**src/rtl/store_buffer.sv**
```systemverilog
// Write-back store queue owning the single data-memory port: loads bypass
// immediately, buffered stores drain in FIFO order whenever no load needs the port.
module store_buffer #(
   parameter int unsigned DEPTH      = 4,
   parameter int unsigned ADDR_WIDTH = 32,
   parameter int unsigned DATA_WIDTH = 32
) (
   input  logic                        clk,
   input  logic                        reset,
   input  logic                        st_valid,
   input  logic [ADDR_WIDTH-1:0]       st_addr,
   input  logic [DATA_WIDTH-1:0]       st_data,
   input  logic [2:0]                  st_funct3,
   output logic                        st_ready,
   input  logic                        ld_valid,
   input  logic [ADDR_WIDTH-1:0]       ld_addr,
   input  logic [2:0]                  ld_funct3,
   output logic                        ld_hazard,
   output logic                        mem_wr_en,
   output logic [ADDR_WIDTH-1:0]       mem_addr,
   output logic [DATA_WIDTH-1:0]       mem_wr_data,
   output logic [2:0]                  mem_funct3,
   output logic                        empty,
   output logic [$clog2(DEPTH):0]      count
);

   localparam int unsigned PTR_W = $clog2(DEPTH);
   localparam int unsigned CNT_W = PTR_W + 1;

   logic [ADDR_WIDTH-1:0] ent_addr   [DEPTH];
   logic [DATA_WIDTH-1:0] ent_data   [DEPTH];
   logic [2:0]            ent_funct3 [DEPTH];
   logic [DEPTH-1:0]      ent_valid;

   logic [PTR_W-1:0]      wr_ptr;
   logic [PTR_W-1:0]      rd_ptr;
   logic                  enq;
   logic                  deq;
   logic                  addr_hit;
   logic                  load_sel;

   assign empty    = (count == '0);
   assign st_ready = (count < CNT_W'(DEPTH));
   assign enq      = st_valid && st_ready;
   assign deq      = mem_wr_en;

   // Word-granular match against buffered entries only; a store being
   // enqueued this cycle is deliberately not considered.
   always_comb begin
      addr_hit = 1'b0;
      for (int unsigned i = 0; i < DEPTH; i++) begin
         if (ent_valid[i] &&
             ent_addr[i][ADDR_WIDTH-1:2] == ld_addr[ADDR_WIDTH-1:2]) begin
            addr_hit = 1'b1;
         end
      end
      ld_hazard = ld_valid && addr_hit;
   end

   assign load_sel = ld_valid && !ld_hazard;

   always_comb begin
      mem_wr_en   = 1'b0;
      mem_addr    = ld_addr;
      mem_funct3  = ld_funct3;
      mem_wr_data = '0;
      if (!empty) begin
         mem_wr_data = ent_data[rd_ptr];
      end
      if (!load_sel && !empty) begin
         mem_wr_en  = 1'b1;
         mem_addr   = ent_addr[rd_ptr];
         mem_funct3 = ent_funct3[rd_ptr];
      end
   end

   always_ff @(posedge clk or posedge reset) begin
      if (reset) begin
         wr_ptr    <= '0;
         rd_ptr    <= '0;
         count     <= '0;
         ent_valid <= '0;
         for (int unsigned i = 0; i < DEPTH; i++) begin
            ent_addr[i]   <= '0;
            ent_data[i]   <= '0;
            ent_funct3[i] <= '0;
         end
      end else begin
         // enq and deq never target the same slot: enq needs a free slot,
         // deq needs an occupied one, and wr_ptr == rd_ptr only when empty or full.
         if (deq) begin
            ent_valid[rd_ptr] <= 1'b0;
            rd_ptr            <= rd_ptr + PTR_W'(1);
         end
         if (enq) begin
            ent_addr[wr_ptr]   <= st_addr;
            ent_data[wr_ptr]   <= st_data;
            ent_funct3[wr_ptr] <= st_funct3;
            ent_valid[wr_ptr]  <= 1'b1;
            wr_ptr             <= wr_ptr + PTR_W'(1);
         end
         if (enq && !deq) begin
            count <= count + CNT_W'(1);
         end else if (deq && !enq) begin
            count <= count - CNT_W'(1);
         end
      end
   end

endmodule

```
**config.mk**
```make
export PLATFORM = ihp-sg13g2
export DESIGN_NAME = store_buffer
export DESIGN_NICKNAME = d
export VERILOG_FILES = /design/src/rtl/store_buffer.sv
export SDC_FILE = /design/constraint.sdc
export NUM_CORES = 1
export LEC_CHECK = 0
export BUFFER_PORTS_ARGS = -buffer_cell sg13g2_buf_1
export CORE_MARGIN = 24
export CORE_UTILIZATION = 30
export CTS_CLUSTER_DIAMETER = 80
export DETAILED_ROUTE_END_ITERATION = 10
export GPL_TIMING_DRIVEN = 1
export MAX_ROUTING_LAYER = Metal4
export SLEW_MARGIN = 10
export SYNTH_ARGS = -nofsm -noshare
export SYNTH_HDL_FRONTEND = slang
export SYNTH_SLANG_ARGS = --single-unit
```
**constraint.sdc**
```tcl
create_clock -name clk -period 11.7 [get_ports clk]
set_clock_uncertainty 0.05 [all_clocks]
set_input_delay 2.34 -clock clk [delete_from_list [all_inputs] [get_ports clk]]
set_output_delay 2.34 -clock clk [all_outputs]
set_load 0.03 [all_outputs]
```
==> results of run 1 <==
[final cells by class]
class | count | area [sq um]
clock buffers | 50 | 2246
clock inverters | 4 | 25.40
fillers | 5260 | 56610
inverters | 8 | 43.55
multi-input cells | 604 | 11030
flip-flops and latches | 279 | 13670
repair buffers | 298 | 2163
[state kept, by name (all words and copies together) (netlist names)]
signal	cells
wr_ptr	2
count	3
ent_addr	128
ent_funct3	12
ent_data	128
ent_valid	4
rd_ptr	2
[worst max path at each step]
stage / slack (ps) / cells after the start / endpoint
final: 4420 / 11 / mem_addr[11]
after global routing: 4230 / 11 / mem_addr[11]
after CTS: 4370 / 11 / mem_addr[11]
after floorplan: 4390 / 1 / count[0]
after global placement: 4550 / 11 / mem_addr[2]
after detailed placement: 4450 / 11 / mem_addr[17]
[Yosys cell counts]
| cell type | n | share of area |
|---|---|---|
| mux2_1 | 305 | 0.21 |
| dfrbpq_1 | 279 | 0.52 |
| xnor2_1 | 125 | 0.070 |
| mux4_1 | 67 | 0.098 |
| buf_1 | 43 | 0.012 |
| buf_8 | 33 | 0.030 |
| nor2b_1 | 33 | 0.011 |
| nand4_1 | 30 | 0.013 |
| buf_2 | 9 | 0.0031 |
| inv_1 | 8 | 0.0017 |
| nor4_2 | 6 | 0.0050 |
| a21oi_1 | 5 | 0.0017 |
| nand2_1 | 5 | 0.0014 |
| nand3_1 | 5 | 0.0017 |
| nor3_1 | 5 | 0.0017 |
| buf_16 | 4 | 0.0070 |
| nor2_1 | 4 | 0.0011 |
| a22oi_1 | 3 | 0.0012 |
| and3_1 | 2 | 0.00097 |
| nand3b_1 | 2 | 0.00097 |
| nor4_1 | 2 | 0.00083 |
| a21o_1 | 1 | 0.00049 |
| nor2b_2 | 1 | 0.00049 |
| o21ai_1 | 1 | 0.00035 |
| or4_1 | 1 | 0.00056 |
| xor2_1 | 1 | 0.00056 |
[per-layer routing]
metal | track usage | up-vias
Metal1 | - | 4372
Metal2 | 0.1468 | 4213
Metal3 | 0.1066 | 131
Metal4 | 0.002418 | 0
Metal5 | - | -
[where the power goes]
part,internal (mW),switching [mW]
logic,0.746,0.648
clock network,0.616,0.304
registers,1.92,0.220
total,3.28,1.17
[cell families after synthesis]
kind of cell,share of synthesized area
mux,0.3099
flops,0.5238
xor+xnor,0.07009
buf+inv,0.05354
simple gates,0.03880
compound gates,0.003820
[metrics by stage]
| step | power, mW | std cells |
|---|---|---|
| 2_1_floorplan | 3.177 | 980 |
| 3_3_place_gp | 3.542 | 1189 |
| 3_5_place_dp | 3.555 | 1189 |
| 4_1_cts | 4.482 | 1243 |
| 5_1_grt | 4.639 | 1243 |
| 6_report | 4.458 | 1243 |
==> out/metrics.yaml, run 1 <==
floorplan:
  dieArea_sq_um: 117600
  pin_count: 180
  nWellTaps: 0
  rows: 77
  die_y_um: 342.9
  core_sq_um: 85780
  fp.dieW_um: 342.9
  start_util: 0.3042
layout:
  final_cell_mix: "mux2_1 (305), buf_1 (298), dfrbpq_1 (279)"
  final_common_cell: "mux2_1"
  fin_util: 0.3401
  final_nets: 1342
  final_area_sq_um: 29170
  flow.area_growth_from_synthesis_pct: 11.81
  drive_gt1_frac: 0.04747
  antenna_cells: 0
sta:
  holdWs_ps: 260.4
  fin_crit_sh: 0.6221
  rsz0062_at_grt: "false"
  finalSetupViolCount: 0
  drv_fanout: 0
  timing.final.ws_setup_ps: 4422
  period_needed_ps: 7278
  final-hold-violation-count: 0
  final.setup.tns_ps: 0
  maxSlewViolCount: 0
  fmax_mhz: 137.4
  tightest_slew_ps: 791.7
  relSlewSlack: 0.6843
cts:
  numCtsBuffers: 45
  postCtsHoldBufs: 0
  cts_tree: "done"
  path_clk_slew_ps: 20
  cts_sinks: 279
  cts_max_level: 3
  root_buffer: "buf_16"
  clockBufferDepth: 3
  postCtsSetupRepairBufs: 0
  postCtsResizedCells: 0
  clk_latency_ps: 270
power_and_ir_drop:
  p_leak_nw: 3752
  powerDensity_nw_per_um2: 152.8
  ir_drop_mv: 1.613
critical_path:
  crit_chain: "buf_1 > xnor2_1 > nand4_1 > nor4_2 > a22oi_1 > nand3_1 > nor2b_2 > buf_1 > buf_1 > mux2_1 > buf_1"
  slowest_stage: "nor2b_2"
  startpoint: "ld_addr[10]"
  cp_common_cell: "buf_1"
  reg2reg_depth: 8
  crit_path_max_fanout: 8
  cpPeakStageDelay_ps: 320
  endpoint_kind: "output port"
  worstSetupPathType: "input port to output port"
  cp-start-kind: "input port"
  crit_family: "simple AND/OR/NAND/NOR gates"
  reg2reg_slack_ps: 8890
  cp.required_ps: 9310
  worstPathArrival_ps: 4890
  r2r-end: "ent_addr[113]"
  reg2reg_from: "count[2]"
  cp.buffers_inverters: 4
global_route:
  antenna_found_initial: 0
  grt-ovfl-total: 0
  grt_pass1_vias: 9983
  grt_use_total: 0.08696
  grt_pass1_wl_um: 83170
  grt_max_degree: 9
place:
  place_ws_ps: 4453
  placed_cell_area_sq_um: 26900
  dp_hpwl_um: 45620
  place_congestion: 0.6740
  portBuffers: 179
detailed_routing:
  wl_metal2_um: 28950
  route.metal4.wl_um: 1523
  drtAntennaViolNets: 0
  via_count: 8716
  first_pass_iters: 5
  highest_layer: "Metal4"
  post_drt_wl_per_cell_um: 46.29
  drc: 0
  wl_metal3_um: 27070
  drtIter0Drc: 403
  avgViaCountPerCell: 7.012
  wl_um: 57540
synthesis:
  synth-seq-cells: 279
  yosysUniqueCellTypes: 26
  ys_warn_count: 1
  yosysSeqAreaShare: 0.5238
  synth_nets: 1086
  avgSynthCellArea_sq_um: 26.63
  syn_area_sq_um: 26090
  postSynthCellCount: 980
run:
  max_cap_viol_count: 0
min_path:
  hold_depth: 1
  hp-start: "wr_ptr[0]"
  hp-class: "register to register"
  worstHoldEndpoint: "wr_ptr[0]"
outcome:
  status: "finished, final reports clean"
Power figures use the tool's default switching activity.
==> inputs of run 2 (changes only) <==
==> constraint.sdc (replaced) <==
create_clock -name clk -period 7.49 [get_ports clk]
set_clock_uncertainty 0.05 [all_clocks]
set_input_delay 1.498 -clock clk [delete_from_list [all_inputs] [get_ports clk]]
set_output_delay 1.498 -clock clk [all_outputs]
set_load 0.03 [all_outputs]
==> out/metrics.yaml, run 2 (synthesis gave the netlist of run 1 again) <==
outcome:
  status: "finished, final reports clean"
detailed_routing:
  wl_um: 56610
  avgViaCountPerCell: 7.021
  drtIter0Drc: 378
  post_drt_wl_per_cell_um: 45.50
  drc: 0
  drtAntennaViolNets: 0
  via_count: 8734
  first_pass_iters: 4
critical_path:
  reg2reg_slack_ps: 4750
  cp-start-kind: "input port"
  crit_path_max_fanout: 8
  r2r-end: "ent_data[122]"
  cp.required_ps: 5940
  reg2reg_depth: 8
  reg2reg_from: "count[2]"
  endpoint_kind: "output port"
  worstSetupPathType: "input port to output port"
  worstPathArrival_ps: 3940
cts:
  postCtsHoldBufs: 0
  cts_sinks: 279
  postCtsSetupRepairBufs: 0
  cts_tree: "done"
  root_buffer: "buf_16"
  postCtsResizedCells: 0
  cts_max_level: 3
  numCtsBuffers: 47
  path_clk_slew_ps: 20
  clk_latency_ps: 270
  clockBufferDepth: 3
layout:
  final_nets: 1343
  flow.area_growth_from_synthesis_pct: 12.29
  antenna_cells: 0
  instances_no_fill: 1244
  final_cell_mix: "mux2_1 (305), buf_1 (297), dfrbpq_1 (279)"
  fin_util: 0.3416
  drive_gt1_frac: 0.04904
  top_regs: "ent_addr: 128 flops, ent_data: 128 flops, ent_funct3: 12 flops"
  final_common_cell: "mux2_1"
floorplan:
  core_sq_um: 85780
  start_util: 0.3042
  nWellTaps: 0
  fp.dieW_um: 342.9
  dieArea_sq_um: 117600
  pin_count: 180
  rows: 77
  die_y_um: 342.9
min_path:
  hp-start: "ent_funct3[4]"
  hold_depth: 1
  hp-class: "register to register"
  worstHoldEndpoint: "ent_funct3[4]"
power_and_ir_drop:
  ir_drop_mv: 1.877
  powerDensity_nw_per_um2: 239.3
  p_leak_nw: 3747
sta:
  final.setup.tns_ps: 0
  rsz0062_at_grt: "false"
  maxSlewViolCount: 0
  tightest_slew_ps: 878.7
  drv_fanout: 0
  fin_crit_sh: 0.7327
  relSlewSlack: 0.6496
  fmax_mhz: 182.2
  period_needed_ps: 5488
  final-hold-violation-count: 0
  finalSetupViolCount: 0
global_route:
  grt_max_degree: 9
  grt_use_total: 0.08594
  grt_pass1_vias: 10020
  grt_pass1_wl_um: 82320
  grt-ovfl-total: 0
  antenna_found_initial: 0
place:
  dp_hpwl_um: 45030
  place_congestion: 0.6742
  portBuffers: 179
  dp.cells: 1188
run:
  max_cap_viol_count: 0
[run 2: cell count changes in the layout (fill, tap and decap cells not counted)]
cell    previous run  this run
buf_1            298       297
inv_4              0         1
inv_2              2         0
buf_16            49        52
[run 2: power by group]
part	internal (mW)	switching (mW)
Clock	1.02	0.482
Sequential	3.00	0.339
Combinational	1.16	1.00
Total	5.19	1.82
[run 2: worst max-delay path: stages]
cell     delay (ps)
buf_1           200
xnor2_1         150
nand4_1         310
nor4_2          210
a22oi_1         130
nand3_1         200
nor2b_2         320
buf_1           280
buf_1           270
mux2_1          220
buf_1           140
[run 2: metal layers]
layer   vias to the layer above  track usage  routed length (um)
Metal4                        0     0.002526                1593
Metal1                     4360            -                   -
Metal3                      144       0.1080               27290
Metal5                        -            -                   0
Metal2                     4230       0.1417               27720
[run 2: cell type report]
type / instances / area (sq um)
clock buffer: 53 / 2382
fill: 5235 / 56480
multi-input combinational: 604 / 11030
inverter: 8 / 43.55
clock inverter: 3 / 21.77
timing repair buffer: 297 / 2156
sequential: 279 / 13670
[run 2: through the flow]
stage               hold slack (ps)  power (mW)  worst slack (ps)  instance area, sq um
floorplan                     224.2       4.963              1025                 26090
global placement              247.0       5.534              2033                 26890
detailed placement            247.2       5.545              1976                 26890
CTS                           257.0       7.057              1970                 29300
global route                  269.5       7.307              1821                 29300
finish                        263.7       7.012              2002                 29300
[run 2: worst max-delay path by stage]
stage / to / cells after the start / startpoint / slack [ps]
final: mem_addr[13] / 11 / ld_addr[22] / 2000
after global routing: mem_addr[2] / 11 / ld_addr[3] / 1820
after CTS: mem_addr[2] / 11 / ld_addr[3] / 1970
after detailed placement: mem_addr[2] / 11 / ld_addr[3] / 1980
after global placement: mem_addr[2] / 11 / ld_addr[3] / 2030
after floorplan: count[0] / 1 / reset / 1030
==> inputs of run 3 (changes only) <==
==> constraint.sdc (replaced) <==
create_clock -name clk -period 4.45 [get_ports clk]
set_clock_uncertainty 0.05 [all_clocks]
set_input_delay 0.89 -clock clk [delete_from_list [all_inputs] [get_ports clk]]
set_output_delay 0.89 -clock clk [all_outputs]
set_load 0.03 [all_outputs]
==> out/metrics.yaml, run 3 (synthesis gave the netlist of run 1 again) <==
outcome:
  status: "finished, final reports clean"
sta:
  relSlewSlack: 0.8022
  period_needed_ps: 4099
  holdWs_ps: 260.6
  tightest_slew_ps: 496.0
  final-hold-violation-count: 0
  drv_fanout: 0
  maxSlewViolCount: 0
  rsz0062_at_grt: "false"
  finalSetupViolCount: 0
  fin_crit_sh: 0.9212
  final.setup.tns_ps: 0
  fmax_mhz: 243.9
critical_path:
  reg2reg_slack_ps: 2360
  endpoint_kind: "output port"
  crit_path_max_fanout: 8
  worstSetupPathType: "input port to output port"
  worstPathArrival_ps: 3160
  reg2reg_depth: 8
  cp.required_ps: 3510
  r2r-end: "count[0]"
  cp-start-kind: "input port"
  reg2reg_from: "ent_addr[122]"
place:
  dp.cells: 1197
  placed_cell_area_sq_um: 26990
  dp_hpwl_um: 44850
  place_congestion: 0.6871
  portBuffers: 179
floorplan:
  pin_count: 180
  rows: 77
  die_y_um: 342.9
  nWellTaps: 0
  core_sq_um: 85780
  dieArea_sq_um: 117600
  start_util: 0.3042
  fp.dieW_um: 342.9
layout:
  instances_no_fill: 1253
  register_area_sq_um: 13670
  drive_gt1_frac: 0.05427
  top_regs: "ent_addr: 128 flops, ent_data: 128 flops, ent_funct3: 12 flops"
  final_cell_mix: "mux2_1 (305), buf_1 (300), dfrbpq_1 (279)"
  fillerInstances: 5215
  final_area_sq_um: 29400
  multi_input_area_sq_um: 11030
  final_common_cell: "mux2_1"
  flow.area_growth_from_synthesis_pct: 12.66
  antenna_cells: 0
  final_nets: 1352
cts:
  numCtsBuffers: 47
  postCtsResizedCells: 0
  path_clk_slew_ps: 20
  cts_max_level: 3
  postCtsSetupRepairBufs: 0
  postCtsHoldBufs: 0
  clockBufferDepth: 3
  clk_latency_ps: 270
  cts_tree: "done"
  cts_sinks: 279
  root_buffer: "buf_16"
global_route:
  grt_use_total: 0.08584
  grt-ovfl-total: 0
  antenna_found_initial: 0
  grt_pass1_wl_um: 82500
  grt_max_degree: 9
  grt_pass1_vias: 10110
detailed_routing:
  route.metal4.wl_um: 751
  wl_metal2_um: 28650
  wl_metal3_um: 27240
  wl_um: 56650
  post_drt_wl_per_cell_um: 45.21
  first_pass_iters: 4
  drc: 0
  via_count: 8720
  drtIter0Drc: 474
  drtAntennaViolNets: 0
  avgViaCountPerCell: 6.959
run:
  max_cap_viol_count: 0
min_path:
  worstHoldEndpoint: "wr_ptr[0]"
  hold_depth: 1
  hp-start: "wr_ptr[0]"
  hp-class: "register to register"
power_and_ir_drop:
  powerDensity_nw_per_um2: 401.9
  ir_drop_mv: 3.780
  p_leak_nw: 3745
## run 3: changes by cell type in the layout (fill, tap and decap cells not counted)
cell,previous run,this run
buf_4,0,1
inv_1,10,9
buf_1,297,300
buf_2,0,4
buf_8,1,2
inv_2,0,1
## run 3: layout make-up
class / count / share of cell area
repair buffers: 306 / 0.07660
clock inverters: 3 / 0.0007406
flip-flops and latches: 279 / 0.4649
clock buffers: 53 / 0.08104
multi-input cells: 604 / 0.3751
inverters: 8 / 0.001543
## run 3: worst max-delay path, stage by stage
cell and delay, ps:
buf_1 200, xnor2_1 150, nand4_1 310, nor4_2 200, a22oi_1 130, nand3_1 220
nor2b_2 390, buf_8 180, buf_2 150, mux2_1 190, buf_1 150
## run 3: stage by stage
step | total power, mW | util | setup WS [ps]
floorplan | 8.314 | - | 921.5
global placement | 9.312 | 0.3147 | 404.2
detailed placement | 9.341 | 0.3147 | 329.0
CTS | 11.89 | 0.3427 | 325.5
global route | 12.30 | 0.3427 | 194.0
finish | 11.81 | 0.3427 | 350.8
## run 3: power by group
group	switching, mW	internal (mW)
clock	0.807	1.72
sequential	0.581	5.05
combinational	1.69	1.97
## run 3: worst max path at each step
stage | start | endpoint | slack (ps) | cells after the start
5_1_grt | ld_addr[10] | mem_addr[18] | 190 | 11
2_1_floorplan | reset | count[0] | 920 | 1
3_3_place_gp | ld_addr[22] | mem_addr[12] | 400 | 11
4_1_cts | ld_addr[10] | mem_addr[18] | 330 | 11
6_report | ld_addr[22] | mem_addr[18] | 350 | 11
3_5_place_dp | ld_addr[10] | mem_addr[18] | 330 | 11
## run 3: per-layer routing
layer,part of all wire,GRT usage
Metal4,0.013,0.0003609
Metal3,0.48,0.1079
Metal5,0,-
Metal2,0.51,0.1436
